$ cat config.mk
export PLATFORM = ihp-sg13g2
export DESIGN_NAME = lsq_mem_seq
export DESIGN_NICKNAME = d
export VERILOG_FILES = /design/src/rtl/lsq_mem_pkg.sv /design/src/rtl/lsq_mem_seq_load_byte_assembler.sv /design/src/rtl/lsq_mem_seq.sv
export SDC_FILE = /design/constraint.sdc
export NUM_CORES = 1
export LEC_CHECK = 0
export BUFFER_PORTS_ARGS = -buffer_cell sg13g2_buf_1
export CAP_MARGIN = 5
export CORE_MARGIN = 35
export CORE_UTILIZATION = 30
export DETAILED_ROUTE_END_ITERATION = 8
export GPL_TIMING_DRIVEN = 0
export SYNTH_ARGS = -nofsm -noshare
export SYNTH_HDL_FRONTEND = slang
export SYNTH_SLANG_ARGS = --single-unit
$ cat constraint.sdc
create_clock -name clk -period 1.5 [get_ports clk]
set_input_delay 0.075 -clock clk [delete_from_list [all_inputs] [get_ports clk]]
set_output_delay 0.075 -clock clk [all_outputs]
set_load 0.1 [all_outputs]
$ cat src/rtl/lsq_mem_pkg.sv
// lsq_mem_pkg: shared types and helpers for the LSQ memory sequencer.
//   lsq_state_e      - sequencer FSM states (IDLE, XFER, DRAIN, RESP)
//   SZ_*             - request size encodings (byte, half, word, word)
//   last_byte_idx()  - index of the final byte lane for a size
//   is_misaligned()  - natural-alignment check for a size/address pair
package lsq_mem_pkg;

  typedef enum logic [1:0] {
    ST_IDLE  = 2'b00,
    ST_XFER  = 2'b01,
    ST_DRAIN = 2'b10,
    ST_RESP  = 2'b11
  } lsq_state_e;

  localparam logic [1:0] SZ_BYTE     = 2'b00;
  localparam logic [1:0] SZ_HALF     = 2'b01;
  localparam logic [1:0] SZ_WORD     = 2'b10;
  localparam logic [1:0] SZ_WORD_ALT = 2'b11;

  // Access length is N = 1/2/4 bytes; this returns N-1.
  function automatic logic [1:0] last_byte_idx(input logic [1:0] size);
    case (size)
      SZ_BYTE: last_byte_idx = 2'd0;
      SZ_HALF: last_byte_idx = 2'd1;
      default: last_byte_idx = 2'd3;
    endcase
  endfunction

  function automatic logic is_misaligned(input logic [1:0] size,
                                         input logic [1:0] addr_lo);
    case (size)
      SZ_BYTE: is_misaligned = 1'b0;
      SZ_HALF: is_misaligned = addr_lo[0];
      default: is_misaligned = |addr_lo;
    endcase
  endfunction

endpackage

$ cat src/rtl/lsq_mem_seq_load_byte_assembler.sv
// load_byte_assembler: collects load bytes into four lanes and extends them.
//   clk, rst       - clock, asynchronous active-low reset
//   clear          - zero all lanes (new request accepted)
//   issue_en/lane  - a read for byte lane 'issue_lane' is on the bus this cycle
//   rdata          - memory read byte, valid the cycle after the read
//   size, sign_ext - access size and sign-extension enable
//   data           - extended load value, including the byte arriving this cycle
module load_byte_assembler
  import lsq_mem_pkg::*;
(
  input  logic        clk,
  input  logic        rst,
  input  logic        clear,
  input  logic        issue_en,
  input  logic [1:0]  issue_lane,
  input  logic [7:0]  rdata,
  input  logic [1:0]  size,
  input  logic        sign_ext,
  output logic [31:0] data
);

  logic [3:0][7:0] lanes_q, lanes_d;
  logic            pend_q, pend_d;
  logic [1:0]      pend_lane_q, pend_lane_d;

  // Reads return one cycle late, so remember which lane the read was for.
  always_comb begin
    lanes_d     = lanes_q;
    pend_d      = issue_en;
    pend_lane_d = issue_lane;
    if (pend_q) begin
      lanes_d[pend_lane_q] = rdata;
    end
    if (clear) begin
      lanes_d = '0;
      pend_d  = 1'b0;
    end
  end

  // Output is taken from lanes_d so the final byte can be registered into
  // the response on the same edge it is captured.
  always_comb begin
    case (size)
      SZ_BYTE: data = {{24{sign_ext & lanes_d[0][7]}}, lanes_d[0]};
      SZ_HALF: data = {{16{sign_ext & lanes_d[1][7]}}, lanes_d[1], lanes_d[0]};
      default: data = lanes_d;
    endcase
  end

  always_ff @(posedge clk or negedge rst) begin
    if (!rst) begin
      lanes_q     <= '0;
      pend_q      <= 1'b0;
      pend_lane_q <= '0;
    end else begin
      lanes_q     <= lanes_d;
      pend_q      <= pend_d;
      pend_lane_q <= pend_lane_d;
    end
  end

endmodule

$ cat src/rtl/lsq_mem_seq.sv
// lsq_mem_seq: serialises LSQ load/store requests onto a byte-wide
// single-port memory, one byte per cycle, little-endian.
//   clk, rst                     - clock, asynchronous active-low reset
//   req_valid/req_ready          - request handshake (ready only in IDLE)
//   req_store/size/signed/addr/data/tag - request fields
//   flush                        - squash an in-flight load
//   mem_re/mem_wr/mem_address/mem_wdata/mem_rdata - memory port
//   resp_valid/tag/data/store/err - one-cycle completion pulse
// Optional feature: define LSQ_MEM_MISALIGN_CHECK_EN to reject misaligned
// half/word accesses with resp_err instead of performing them bytewise.
module lsq_mem_seq
  import lsq_mem_pkg::*;
#(
  parameter int unsigned ADDR_W = 20,
  parameter int unsigned TAG_W  = 6
) (
  input  logic              clk,
  input  logic              rst,
  input  logic              req_valid,
  output logic              req_ready,
  input  logic              req_store,
  input  logic [1:0]        req_size,
  input  logic              req_signed,
  input  logic [31:0]       req_addr,
  input  logic [31:0]       req_data,
  input  logic [TAG_W-1:0]  req_tag,
  input  logic              flush,
  output logic              mem_re,
  output logic              mem_wr,
  output logic [ADDR_W-1:0] mem_address,
  output logic [7:0]        mem_wdata,
  input  logic [7:0]        mem_rdata,
  output logic              resp_valid,
  output logic [TAG_W-1:0]  resp_tag,
  output logic [31:0]       resp_data,
  output logic              resp_store,
  output logic              resp_err
);

  lsq_state_e        state_q, state_d;
  logic [1:0]        cnt_q, cnt_d, cnt_nxt;
  logic [ADDR_W-1:0] addr_q, addr_d;
  logic [31:0]       wdata_q, wdata_d;
  logic [TAG_W-1:0]  tag_q, tag_d;
  logic              store_q, store_d;
  logic [1:0]        size_q, size_d;
  logic              signed_q, signed_d;

  logic              req_ready_q, req_ready_d;
  logic              mem_re_q, mem_re_d;
  logic              mem_wr_q, mem_wr_d;
  logic [ADDR_W-1:0] mem_address_q, mem_address_d;
  logic [7:0]        mem_wdata_q, mem_wdata_d;
  logic              resp_valid_q, resp_valid_d;
  logic [TAG_W-1:0]  resp_tag_q, resp_tag_d;
  logic [31:0]       resp_data_q, resp_data_d;
  logic              resp_store_q, resp_store_d;
  logic              resp_err_q, resp_err_d;

  logic              asm_clear;
  logic [31:0]       asm_data;

  if (ADDR_W < 32) begin : g_addr_hi
    logic unused_addr_hi;
    assign unused_addr_hi = ^req_addr[31:ADDR_W];
  end

  load_byte_assembler u_asm (
    .clk        (clk),
    .rst        (rst),
    .clear      (asm_clear),
    .issue_en   (mem_re_q),
    .issue_lane (cnt_q),
    .rdata      (mem_rdata),
    .size       (size_q),
    .sign_ext   (signed_q),
    .data       (asm_data)
  );

  // All bus/response outputs are registered, so each is computed one cycle
  // ahead from the transition being taken.
  always_comb begin
    state_d       = state_q;
    cnt_d         = cnt_q;
    addr_d        = addr_q;
    wdata_d       = wdata_q;
    tag_d         = tag_q;
    store_d       = store_q;
    size_d        = size_q;
    signed_d      = signed_q;
    req_ready_d   = 1'b0;
    mem_re_d      = 1'b0;
    mem_wr_d      = 1'b0;
    mem_address_d = '0;
    mem_wdata_d   = '0;
    resp_valid_d  = 1'b0;
    resp_tag_d    = '0;
    resp_data_d   = '0;
    resp_store_d  = 1'b0;
    resp_err_d    = 1'b0;
    asm_clear     = 1'b0;
    cnt_nxt       = cnt_q + 2'd1;

    case (state_q)
      ST_IDLE: begin
        if (req_valid && req_ready_q) begin
          asm_clear = 1'b1;
          cnt_d     = '0;
          addr_d    = req_addr[ADDR_W-1:0];
          wdata_d   = req_data;
          tag_d     = req_tag;
          store_d   = req_store;
          size_d    = req_size;
          signed_d  = req_signed;
`ifdef LSQ_MEM_MISALIGN_CHECK_EN
          if (is_misaligned(req_size, req_addr[1:0])) begin
            state_d      = ST_RESP;
            resp_valid_d = 1'b1;
            resp_err_d   = 1'b1;
            resp_tag_d   = req_tag;
            resp_store_d = req_store;
          end else
`endif
          begin
            state_d       = ST_XFER;
            mem_re_d      = ~req_store;
            mem_wr_d      = req_store;
            mem_address_d = req_addr[ADDR_W-1:0];
            mem_wdata_d   = req_store ? req_data[7:0] : 8'h00;
          end
        end else begin
          req_ready_d = 1'b1;
        end
      end

      ST_XFER: begin
        if (!store_q && flush) begin
          state_d     = ST_IDLE;
          req_ready_d = 1'b1;
        end else if (cnt_q == last_byte_idx(size_q)) begin
          if (store_q) begin
            state_d      = ST_RESP;
            resp_valid_d = 1'b1;
            resp_tag_d   = tag_q;
            resp_store_d = 1'b1;
          end else begin
            state_d = ST_DRAIN;
          end
        end else begin
          cnt_d         = cnt_nxt;
          mem_re_d      = ~store_q;
          mem_wr_d      = store_q;
          mem_address_d = addr_q + ADDR_W'(cnt_nxt);
          mem_wdata_d   = store_q ? wdata_q[{cnt_nxt, 3'b000} +: 8] : 8'h00;
        end
      end

      ST_DRAIN: begin
        if (flush) begin
          state_d     = ST_IDLE;
          req_ready_d = 1'b1;
        end else begin
          state_d      = ST_RESP;
          resp_valid_d = 1'b1;
          resp_tag_d   = tag_q;
          resp_data_d  = asm_data;
        end
      end

      ST_RESP: begin
        state_d     = ST_IDLE;
        req_ready_d = 1'b1;
      end

      default: begin
        state_d = ST_IDLE;
      end
    endcase
  end

  always_ff @(posedge clk or negedge rst) begin
    if (!rst) begin
      state_q       <= ST_IDLE;
      cnt_q         <= '0;
      addr_q        <= '0;
      wdata_q       <= '0;
      tag_q         <= '0;
      store_q       <= 1'b0;
      size_q        <= '0;
      signed_q      <= 1'b0;
      req_ready_q   <= 1'b0;
      mem_re_q      <= 1'b0;
      mem_wr_q      <= 1'b0;
      mem_address_q <= '0;
      mem_wdata_q   <= '0;
      resp_valid_q  <= 1'b0;
      resp_tag_q    <= '0;
      resp_data_q   <= '0;
      resp_store_q  <= 1'b0;
      resp_err_q    <= 1'b0;
    end else begin
      state_q       <= state_d;
      cnt_q         <= cnt_d;
      addr_q        <= addr_d;
      wdata_q       <= wdata_d;
      tag_q         <= tag_d;
      store_q       <= store_d;
      size_q        <= size_d;
      signed_q      <= signed_d;
      req_ready_q   <= req_ready_d;
      mem_re_q      <= mem_re_d;
      mem_wr_q      <= mem_wr_d;
      mem_address_q <= mem_address_d;
      mem_wdata_q   <= mem_wdata_d;
      resp_valid_q  <= resp_valid_d;
      resp_tag_q    <= resp_tag_d;
      resp_data_q   <= resp_data_d;
      resp_store_q  <= resp_store_d;
      resp_err_q    <= resp_err_d;
    end
  end

  assign req_ready   = req_ready_q;
  assign mem_re      = mem_re_q;
  assign mem_wr      = mem_wr_q;
  assign mem_address = mem_address_q;
  assign mem_wdata   = mem_wdata_q;
  assign resp_valid  = resp_valid_q;
  assign resp_tag    = resp_tag_q;
  assign resp_data   = resp_data_q;
  assign resp_store  = resp_store_q;
  assign resp_err    = resp_err_q;

endmodule

Yosys cells after proc, flatten, opt, wreduce, memory -nomap -nowiden:

Cells that the tools add are included.

* bits in registers: 172
* logic and storage cells: 108

* add/subtract/negate cells: 2
* magnitude comparators: 2
* equality and inequality tests: 9
* shift operators: 1
* mux-type cells: 57
* bitwise logic cells: 4
* reduce and logical (&&, ||, !) cells: 10

Operator list (count)
* 32-bit 2-to-1 mux: 4
* 32-bit case mux with 2 select lines: 1
* 20-bit 2-to-1 mux: 3
* 8-bit 2-to-1 mux: 6
* 20-bit case mux with 2 select lines: 1
* 32-bit bitwise mux: 1
* 32-bit by 6-bit indexed part select with 8-bit output: 1
* 6-bit 2-to-1 mux: 4
* 20-bit by 2-bit adder with 20-bit output: 1
* 1-bit 2-to-1 mux: 18
* 2-bit 2-to-1 mux: 9
* 8-bit demux with 2-bit select: 1
* 8-bit case mux with 2 select lines: 1
* 6-bit case mux with 2 select lines: 1
* 2-bit case mux with 2 select lines: 2
* 2-bit case mux with 4 select lines: 1
* 2-bit != test (second input constant): 3
* 1-bit case mux with 2 select lines: 3
* 2-bit by 1-bit == test with 1-bit output (second input constant): 2
* 2-bit == test (second input constant): 2
* 2-bit logical NOT: 2
* 1-bit case mux with 4 select lines: 1
* 2-bit AND reduction: 2
* 4-bit AND reduction: 1
* 10 further kinds: 14

Logic depth before layout (Yosys ltp):

Gate-level depths: netlist of the first run.

* depth after elaboration: 11
* mapped depth: 8
* mapped depth without buffers: 5

By module:

Synthesis of the first run repeated with hierarchy kept, for this count alone.

* cell total of the unflattened synthesis: 644
* area, all modules: 13734.6 µm²

Modules (own cells, without submodules)
* lsq_mem_seq: instances 1, cells each 451, area each 10354.4 µm², sequential area each 6711.5 µm²
* load_byte_assembler: instances 1, cells each 193, area each 3380.2 µm², sequential area each 1714.6 µm²

Worst setup path before layout of the first run:

No wires, ideal clock.

* path kind: register to register
* start point: register req_ready_q, in the netlist req_ready
* end point: register wdata_q[0]
* library setup time: 0.118 ns
* data arrival time: 1.188 ns
* required time: 1.382 ns
* setup slack: 0.195 ns
* cell stages (with the launch flop): 7
* path buffers: 3
* cell sequence: dfrbpq_1 > nand2_1 > nand2b_1 > buf_2 > buf_4 > buf_2 > mux2_1

* word-level cells in the longest chain between the ends: 2

RTL lines
* start, declared: RTL line lsq_mem_seq.sv:49 `logic req_ready_q, req_ready_d;`
* start signal, assigned: RTL line lsq_mem_seq.sv:210 `req_ready_q <= req_ready_d;`
* 1-bit logical AND: RTL line lsq_mem_seq.sv:106 `if (req_valid && req_ready_q) begin`
* 2-bit AND reduction (no source line)
* end signal, assigned: RTL line lsq_mem_seq.sv:205 `wdata_q <= wdata_d;`
* end, declared: RTL line lsq_mem_seq.sv:43 `logic [31:0] wdata_q, wdata_d;`

No other way between the ends.
A chain may end at the register's enable or synchronous reset.

Worst setup path after layout of the first run:

* start point: register cnt_q[0]
* end point: register mem_address_q[17], in the netlist mem_address[17]

* word-level cells in the longest chain between the ends: 5
* elaborated cells on any way between the ends: 6
* classes of those cells: 2 x add/sub; 1 x eq/ne; 3 x mux

RTL lines
* start, declared: RTL line lsq_mem_seq.sv:41 `logic [1:0] cnt_q, cnt_d, cnt_nxt;`
* start signal, assigned: RTL line lsq_mem_seq.sv:203 `cnt_q <= cnt_d;`
* 2-bit by 1-bit adder with 2-bit output: RTL line lsq_mem_seq.sv:102 `cnt_nxt = cnt_q + 2'd1;`
* 20-bit by 2-bit adder with 20-bit output: RTL line lsq_mem_seq.sv:153 `mem_address_d = addr_q + ADDR_W'(cnt_nxt);`
* 20-bit 2-to-1 mux (*): RTL line lsq_mem_seq.sv:140 `end else if (cnt_q == last_byte_idx(size_q)) begin`
* 20-bit 2-to-1 mux (*): RTL line lsq_mem_seq.sv:137 `if (!store_q && flush) begin`
* 20-bit case mux with 2 select lines (*): RTL line lsq_mem_seq.sv:104 `case (state_q)`
* named net mem_address_d[17]: RTL line lsq_mem_seq.sv:52 `logic [ADDR_W-1:0] mem_address_q, mem_address_d;`
* end signal, assigned: RTL line lsq_mem_seq.sv:213 `mem_address_q <= mem_address_d;`
* end, declared: RTL line lsq_mem_seq.sv:52

The timed path passes the listed nets; every way through them passes the cells marked *.

==> flow_summary.yaml, run 1 <==
timing:
  slew_viol_final: 0
  fin_setup_tns_ps: 0
  drv_fanout: 1
  max_freq_mhz: 704.7
  tightest_slew_ps: 490.3
  finalCritPeriodShare_pct: 94.60
  whs_ps: 46.68
  max_slew_margin_pct: 80.45
  setup_viol: 0
  grt_setup_unrepaired: "true"
  min_period_ps: 1419
  skew_ps: 8.912
  hold_viol: 0
  worst_slack_ps: 81.00
yosys:
  seq_area_frac_synth_pct: 62.94
  yosys_most_used_dff: "dfrbpq_1"
  yosysMostFrequentCell: "dfrbpq_1"
  synth.avg_cell_area_um2: 21.84
  yosys-top-cells-area: "dfrbpq_1 (63%), mux2_1 (8.5%), o21ai_1 (4.7%)"
  yosysWarnings: 1
  synthCells: 613
  synth-seq-cells: 172
  syn_nets: 699
  syn_area_mm2: 0.01339
  netlist.top_cell.by_area: "dfrbpq_1"
  synthDistinctLibCells: 35
  yosys.area.top_type_share_pct: 62.94
  synth_top_cells_by_count: "dfrbpq_1 (172), nand2_1 (71), o21ai_1 (69), mux2_1 (63), inv_1 (40)"
outcome:
  violations: "fanout limit"
  status: "complete, but fails checks"
critical_path:
  cp.required_ps: 1730
  cpPeakStageDelay_ps: 210
  startpoint_type: "flip-flop"
  crit_type: "flip-flop to flip-flop"
  worst-r2r-cell-count: 10
  crit_chain: "buf_16 > o21ai_1 > a221oi_1 > buf_8 > buf_16 > buf_16 > buf_16 > nand4_1 > xnor2_1 > o21ai_1"
  cp_common_cell: "buf_16"
  slowest_stage: "dfrbpq_2"
  r2r-start: "cnt_q[0]"
  crit_path_end_kind: "flip-flop"
  timing.rr.end: "mem_address[17]"
  critPathArrivalTime_ps: 1650
  path_max_fanout: 8
  reg2reg_slack_ps: 80
global_route:
  overflow: 0
  grt_start_max_net_pins: 17
  track_usage_pct: 5.436
  first_global_vias: 5930
  grt_pass1_wl_um: 47810
  antenna_found_initial: 0
clocking:
  ctsHtreeMaxLevel: 5
  clockBufferDepth: 3
  cts-root-buf: "buf_8"
  path_clk_slew_ps: 30
  cts_buffers: 49
  clock-sinks: 172
  cts_tree: "built"
  clk_latency_ps: 370
power_and_ir_drop:
  p_sw_share_pct: 27.05
  power_frac_seq_pct: 46.9
  max-vdd-ir-drop_mv: 17.32
  p_per_area_mw_per_mm2: 1054
  leakage_nw: 1766
  net-switching-power_w: 0.005097
  pwr-share-clk_pct: 25.0
  p_comb_share_pct: 28.0
  intPower_w: 0.01374
placement:
  dp_slack_ps: -694.4
  portBuffers: 144
  gp_congestion: 0.5357
  dp_hpwl_um: 24760
die:
  rows: 55
  die_y_um: 281.3
  core_mm2: 0.04391
  start_util_pct: 30.49
  die-width_um: 281.3
  nWellTaps: 0
  die-area_mm2: 0.07910
  pin_count: 158
min_path:
  min_path_type: "input port to flip-flop"
  hold_depth: 3
  hold_end: "u_asm.lanes_q[7]"
  hp-start: "mem_rdata[7]"
cells_and_area:
  areaGrowthSynthToFinish_pct: 33.46
  antenna_cells: 0
  nets: 1030
  postLayoutCoreUtil_pct: 40.69
  fillCellCount: 2623
  drive_gt1_share_pct: 11.64
detailed_routing:
  drc: 0
  routedWlPerCell_um: 34.34
  drt_iter0_drc: 186
  dr.pass1.iters: 4
  wl_um: 32760
  ant_nets: 0
  vias: 5410
  vias_per_cell: 5.671
job:
  maxCapViolCount: 0
[repair_timing]
action / 4_1_cts / 5_1_grt
hold endpoints to repair: 99 / 0
endpoints found under the setup margin: 85 / 82
gates resized for setup: 32 / 15
pin swaps: 6 / 6
hold buffers: 71 / 0
setup buffers: 3 / 6
[routing by layer]
metal / vias up / share of wire (%) / global-route usage (%) / wire length (um)
Metal1: 2880 / - / - / -
Metal2: 2484 / 54 / 13.12 / 17600
Metal3: 46 / 45 / 8.899 / 14760
Metal4: 0 / 1.2 / 0.1486 / 397
Metal5: - / 0 / 0 / 0
[state kept, by name, indices dropped and copies added (netlist names), 2 cells and up]
register / count
addr_q: 20
cnt_q: 2
mem_address: 20
mem_wdata: 8
resp_data: 32
resp_tag: 6
size_q: 2
state_q: 2
tag_q: 6
u_asm.lanes_q: 32
u_asm.pend_lane_q: 2
wdata_q: 32
[placed cells by master, fill, tap and decap left out, types with 8 or more instances in the layout]
| cell | count |
|---|---|
| buf_16 | 20 |
| dfrbpq_1 | 170 |
| nand2_1 | 71 |
| nand4_1 | 12 |
| nand3_1 | 9 |
| a21o_1 | 11 |
| inv_1 | 52 |
| buf_4 | 15 |
| buf_8 | 44 |
| mux4_1 | 8 |
| mux2_1 | 63 |
| and2_1 | 37 |
| buf_1 | 197 |
| dlygate4sd3_1 | 71 |
| a21oi_1 | 17 |
| xnor2_1 | 20 |
| o21ai_1 | 69 |
| buf_2 | 21 |
[cell type report]
| class | instances | area, um2 | area share (%) |
|---|---|---|---|
| clock inverter | 12 | 65.32 | 0.3656 |
| tie | 1 | 7.258 | 0.04062 |
| multi-input combinational | 360 | 4199 | 23.50 |
| sequential | 172 | 8430 | 47.18 |
| buffer | 38 | 522.5 | 2.924 |
| timing repair buffer | 281 | 2916 | 16.32 |
| clock buffer | 49 | 1504 | 8.418 |
| inverter | 41 | 225.0 | 1.259 |
[stage by stage]
stage / total power, W / cells / area [um2]
floorplan: 0.01249 / 613 / 13390
global placement: 0.01359 / 757 / 14430
detailed placement: 0.01377 / 814 / 14850
CTS: 0.01885 / 949 / 17770
global route: 0.01962 / 954 / 17870
finish: 0.01884 / 954 / 17870
[cell families (layout without fill, tap and decap cells)]
kind of cell	count (synthesis)	count (layout)	synth area share, %
flip-flops	172	172	62.94
AND/OR/NAND/NOR	169	169	11.13
AO/OA/AOI/OAI	99	99	7.088
buffers and inverters	80	421	5.705
multiplexers	71	71	10.81
XOR/XNOR	21	21	2.277
other	1	1	0.05421
[worst max-delay path, delay by kind of cell (launching register included)]
family,cells,cell delay (ps)
buf+inv,5,440
compound gates,3,370
flops,1,210
simple gates,1,130
xor+xnor,1,130
[worst max-delay path by stage]
stage,startpoint,endpoint,slack [ps],cells past startpoint
5_1_grt,cnt_q[0],mem_address[18],-5,10
6_report,cnt_q[0],mem_address[17],80,10
4_1_cts,cnt_q[0],mem_address[17],-9,11
3_3_place_gp,rst,resp_data[30],-2960,1
3_5_place_dp,cnt_q[0],mem_address[17],-690,11
2_1_floorplan,req_ready,wdata_q[0],190,6
[power by group through the flow]
stage,logic (W),clock network [W],registers [W]
after global routing,0.00570,0.00498,0.00895
after CTS,0.00525,0.00476,0.00884
final,0.00528,0.00472,0.00884
after global placement,0.00465,0,0.00894
after detailed placement,0.00489,0,0.00888
after floorplan,0.00249,0,0.0100
(Power assumes the default switching activity.)
==> inputs of run 2 (changes only) <==
Settings changed: GPL_ROUTABILITY_DRIVEN set to 0, SETUP_SLACK_MARGIN set to 0.4.
==> run 2 against run 1 <==
  * The flow still finishes with violations (fanout limit)
  * Power up 12%
  * Highest routed layer is now Metal5
  * Sequential power about the same
  * Final cell count up 7.7%
  * Critical path depth up 7
  * Sequential cell count unchanged
  * Via count up 8.0%
  * Worst hold slack better by 12 ps
  * Critical path type unchanged
  * Die area unchanged
  * Register-to-register slack about the same
  * Utilization up 5.5 points
  * Clock skew up 6.7 ps
  * Worst setup slack about the same
==> flow_summary.yaml, run 2 (synthesized netlist as in run 1, its figures left out) <==
critical_path:
  crit_type: "flip-flop to flip-flop"
  path_max_fanout: 6
  worst-r2r-cell-count: 17
  cp.required_ps: 1760
  startpoint_type: "flip-flop"
  crit_path_end_kind: "flip-flop"
  critPathArrivalTime_ps: 1670
timing:
  hold_viol: 0
  tightest_slew_ps: 472.8
  grt_setup_unrepaired: "true"
  slew_viol_final: 0
  whs_ps: 59.06
  skew_ps: 15.60
  finalCritPeriodShare_pct: 94.61
  drv_fanout: 1
  min_period_ps: 1419
  worst_slack_ps: 80.81
  max_slew_margin_pct: 81.14
  max_freq_mhz: 704.6
  setup_viol: 0
cells_and_area:
  fillCellCount: 2407
  multi_input_area_mm2: 0.004427
  antenna_cells: 0
  nets: 1103
  final_area_mm2: 0.02029
  mostFrequentLayoutCell: "buf_1"
  drive_gt1_share_pct: 22.88
  areaGrowthSynthToFinish_pct: 51.54
  seq_area_mm2: 0.008439
  final_cell_mix: "buf_1 (218), dfrbpq_1 (165), dlygate4sd3_1 (72)"
  postLayoutCoreUtil_pct: 46.21
global_route:
  grt_start_max_net_pins: 17
  overflow: 0
  first_global_vias: 6199
  antenna_found_initial: 0
  track_usage_pct: 5.657
  grt_pass1_wl_um: 50090
min_path:
  min_path_type: "input port to flip-flop"
  hold_depth: 4
power_and_ir_drop:
  p_per_area_mw_per_mm2: 1038
  leakage_nw: 1689
  power.total_w: 0.02106
  max-vdd-ir-drop_mv: 44.90
placement:
  portBuffers: 144
  dp_hpwl_um: 24730
  dp_slack_ps: -524.8
  placed_area_mm2: 0.01485
detailed_routing:
  wl_um: 35260
  vias_per_cell: 5.690
  ant_nets: 0
  drc: 0
  dr.pass1.iters: 4
  drt_iter0_drc: 264
  vias: 5844
  routedWlPerCell_um: 34.33
die:
  pin_count: 158
  start_util_pct: 30.49
  rows: 55
  die_y_um: 281.3
  die-area_mm2: 0.07910
  core_mm2: 0.04391
  die-width_um: 281.3
  nWellTaps: 0
clocking:
  path_clk_slew_ps: 30
  cts-root-buf: "buf_8"
  ctsHtreeMaxLevel: 5
  clock-sinks: 172
  clockBufferDepth: 3
  cts_buffers: 49
  clk_latency_ps: 380
  cts_tree: "built"
job:
  maxCapViolCount: 0
outcome:
  status: "complete, but fails checks"
  violations: "fanout limit"
run 2: changes by cell type in the layout (fill, tap and decap cells not counted), moves of 9 or more:
cell     previous run  this run
a21oi_1            17         8
inv_1              52        43
nand2_2             2        47
a21oi_2             1        10
buf_16             20        53
nand2_1            71        26
buf_8              44        71
buf_1             197       218
buf_4              15         5
inv_2               1        10
run 2: area by class of cell:
class                   count  share of cell area [%]
plain buffers              39                   4.695
clock buffers              49                   7.414
clock inverters            12                  0.3219
inverters                  41                   1.189
multi-input cells         360                   21.82
flip-flops and latches    172                   41.59
tie cells                   1                 0.03577
repair buffers            353                   22.93
run 2: worst paths after layout:
kind	slack, ps	startpoint	end
min	60	mem_rdata[7]	u_asm.lanes_q[23]
max reg2reg	80	state_q[0]	req_ready
min reg2reg	210	cnt_q[1]	u_asm.pend_lane_q[1]
max in group asynchronous	460	rst	resp_data[12]
max	80	state_q[0]	req_ready
min in group asynchronous	190	rst	u_asm.lanes_q[9]
run 2: worst max-delay path, cell delays in order, from the launching register on:
cell,delay [ps]
dfrbpq_2,180
buf_8,80
buf_16,70
nor2_2,50
buf_1,80
buf_1,70
buf_1,60
buf_1,70
buf_1,70
buf_2,70
buf_2,70
buf_1,70
buf_1,70
buf_1,70
buf_1,60
buf_2,70
nand2_2,50
nand3_1,50
run 2: power by group:
group	switching, W	internal (W)
logic	0.00366	0.00381
clock network	0.00154	0.00319
registers	0.000465	0.00840
run 2: stage by stage:
stage                     std cells  setup TNS, ps
after floorplan                 613              0
after global placement          757        -501060
after detailed placement        814         -25780
after CTS                      1005              0
after global routing           1027         -5.995
final                          1027              0
run 2: per-layer routing:
metal	routed length [um]	GRT usage [%]	up-vias
Metal5	40	0	-
Metal4	789	0.07960	6
Metal3	15160	8.983	100
Metal2	19270	14.07	2699
Metal1	-	-	3039
run 2: what timing repair did:
| item | CTS | global route |
|---|---|---|
| hold buffers | 72 | 0 |
| endpoints found under the setup margin | 159 | 158 |
| endpoints found under the hold margin | 99 | 0 |
| gates resized for setup | 185 | 80 |
| setup buffers | 58 | 22 |
| pin swaps | 49 | 32 |
==> inputs of run 3 (changes only) <==
Settings changed: CORE_UTILIZATION 30 to 55, PLACE_DENSITY set to 0.82.
==> run 3 against run 2 <==
  * The run ends with fanout limit, setup timing unresolved
  * Worst hold slack improved by 23 ps
  * Utilization is 43 points higher
  * Critical path depth is 7 lower
  * Power increased by 5.9%
  * Clock power increased by 2%
  * Combinational power grew 13%
  * Die area fell by 35%
  * Sequential cell count did not move
  * Sequential power rose by 2%
  * Non-clock buffer count rose by 26
  * Highest routed layer unchanged
  * Clock skew shrank 8.2 ps
  * Final cell count up 2.5%
  * Critical endpoint is now mem_address[19]
==> flow_summary.yaml, run 3 (synthesized netlist as in run 1, its figures left out) <==
timing:
  worst_slack_ps: -71.90
  max_slew_margin_pct: 80.80
  hold_viol: 0
  grt_setup_unrepaired: "true"
  drv_fanout: 1
  slew_viol_final: 0
  min_period_ps: 1572
  tightest_slew_ps: 481.4
  skew_ps: 7.389
  setup_viol: 4
  finalCritPeriodShare_pct: 104.8
  fin_setup_tns_ps: -235.7
  whs_ps: 81.62
  max_freq_mhz: 636.2
detailed_routing:
  ant_nets: 0
  metal3_length_um: 16920
  wl_metal2_um: 23740
  vias_per_cell: 6.993
  wl_metal4_um: 4873
  dr.pass1.iters: 5
  routedWlPerCell_um: 43.29
  vias: 7364
  drt_iter0_drc: 726
  wl_um: 45580
  drc: 0
cells_and_area:
  antenna_cells: 0
  final_cell_mix: "buf_1 (235), dfrbpq_1 (163), dlygate4sd3_1 (70)"
  postLayoutCoreUtil_pct: 88.73
  drive_gt1_share_pct: 25.55
  mostFrequentLayoutCell: "buf_1"
  nets: 1129
  areaGrowthSynthToFinish_pct: 55.85
die:
  die_y_um: 226.0
  core_mm2: 0.02351
  pin_count: 158
  die-area_mm2: 0.05109
  start_util_pct: 56.94
  die-width_um: 226.0
  nWellTaps: 0
  rows: 40
critical_path:
  cp.required_ps: 1720
  crit_path_end_kind: "flip-flop"
  path_max_fanout: 7
  startpoint_type: "flip-flop"
  crit_type: "flip-flop to flip-flop"
  critPathArrivalTime_ps: 1800
placement:
  dp_hpwl_um: 23110
  portBuffers: 144
global_route:
  antenna_found_initial: 0
  first_global_vias: 6672
  grt_start_max_net_pins: 17
  grt_pass1_wl_um: 56610
  track_usage_pct: 9.925
  overflow: 0
clocking:
  cts_buffers: 49
  cts_tree: "built"
  clock-sinks: 172
  clockBufferDepth: 3
  ctsHtreeMaxLevel: 5
  clk_latency_ps: 380
  path_clk_slew_ps: 30
  cts-root-buf: "buf_8"
outcome:
  violations: "fanout limit, setup timing"
  status: "complete, but fails checks"
power_and_ir_drop:
  power.total_w: 0.02231
  p_per_area_mw_per_mm2: 1069
  max-vdd-ir-drop_mv: 47.58
  leakage_nw: 450.5
min_path:
  min_path_type: "input port to flip-flop"
job:
  maxCapViolCount: 0
==> run 3: changes by cell type in the layout (fill, tap and decap cells not counted), sizes merged <==
cell	previous run	this run
dlygate4sd3	72	70
buf	369	397
==> run 3: worst paths after layout <==
kind | from | end | cells after the start | slack (ps)
worst max-delay path | cnt_q[0] | mem_address[19] | 10 | -70
worst min-delay path | flush | state_q[1] | 3 | 80
worst max register to register | cnt_q[0] | mem_address[19] | 10 | -70
worst min register to register | cnt_q[1] | u_asm.pend_lane_q[1] | 0 | 230
max in group asynchronous | rst | u_asm.lanes_q[8] | 5 | 550
min in group asynchronous | rst | tag_q[1] | 3 | 320
==> run 3: final cells by class <==
class	count	area (um2)
buffer	39	959.8
clock buffer	49	1504
clock inverter	12	65.32
fill	513	2649
inverter	41	250.4
multi-input combinational	360	4494
sequential	172	8442
tie	1	7.258
timing repair buffer	379	5142
==> run 3: repair_timing <==
item                                    CTS  global route
hold endpoints to repair                 98             0
resized for setup                       188           119
endpoints found under the setup margin  158           166
pin swaps                                50            42
hold buffers                             70             0
setup buffers                            60            47
==> run 3: power by group <==
| part | switching (W) | total, W | internal, W |
|---|---|---|---|
| clock network | 0.00163 | 0.00482 | 0.00319 |
| registers | 0.000619 | 0.00902 | 0.00840 |
| logic | 0.00429 | 0.00847 | 0.00418 |
| total | 0.00654 | 0.0223 | 0.0158 |
==> run 3: critical path: stages, from the launching register on <==
cell and delay (ps):
dfrbpq_2 210, buf_16 80, o21ai_1 80, a221oi_1 220
buf_8 130, buf_16 70, buf_8 70, buf_16 70
nand4_1 160, xnor2_1 170, o21ai_1 160
==> run 3: routing by layer <==
metal | vias to the layer above | part of all wire, % | GRT usage, %
Metal1 | 3081 | - | -
Metal2 | 3677 | 52 | 27.25
Metal3 | 598 | 37 | 13.28
Metal4 | 8 | 11 | 0.7029
Metal5 | - | 0.10 | 0
==> run 3: per-stage QoR <==
stage,cells,instance area (um2),setup slack (ps)
3_5_place_dp,815,14860,-478.1
6_report,1053,20870,-71.90
2_1_floorplan,613,13400,372.7
3_3_place_gp,757,14440,-2624
4_1_cts,1006,19560,112.6
5_1_grt,1053,20870,-165.8
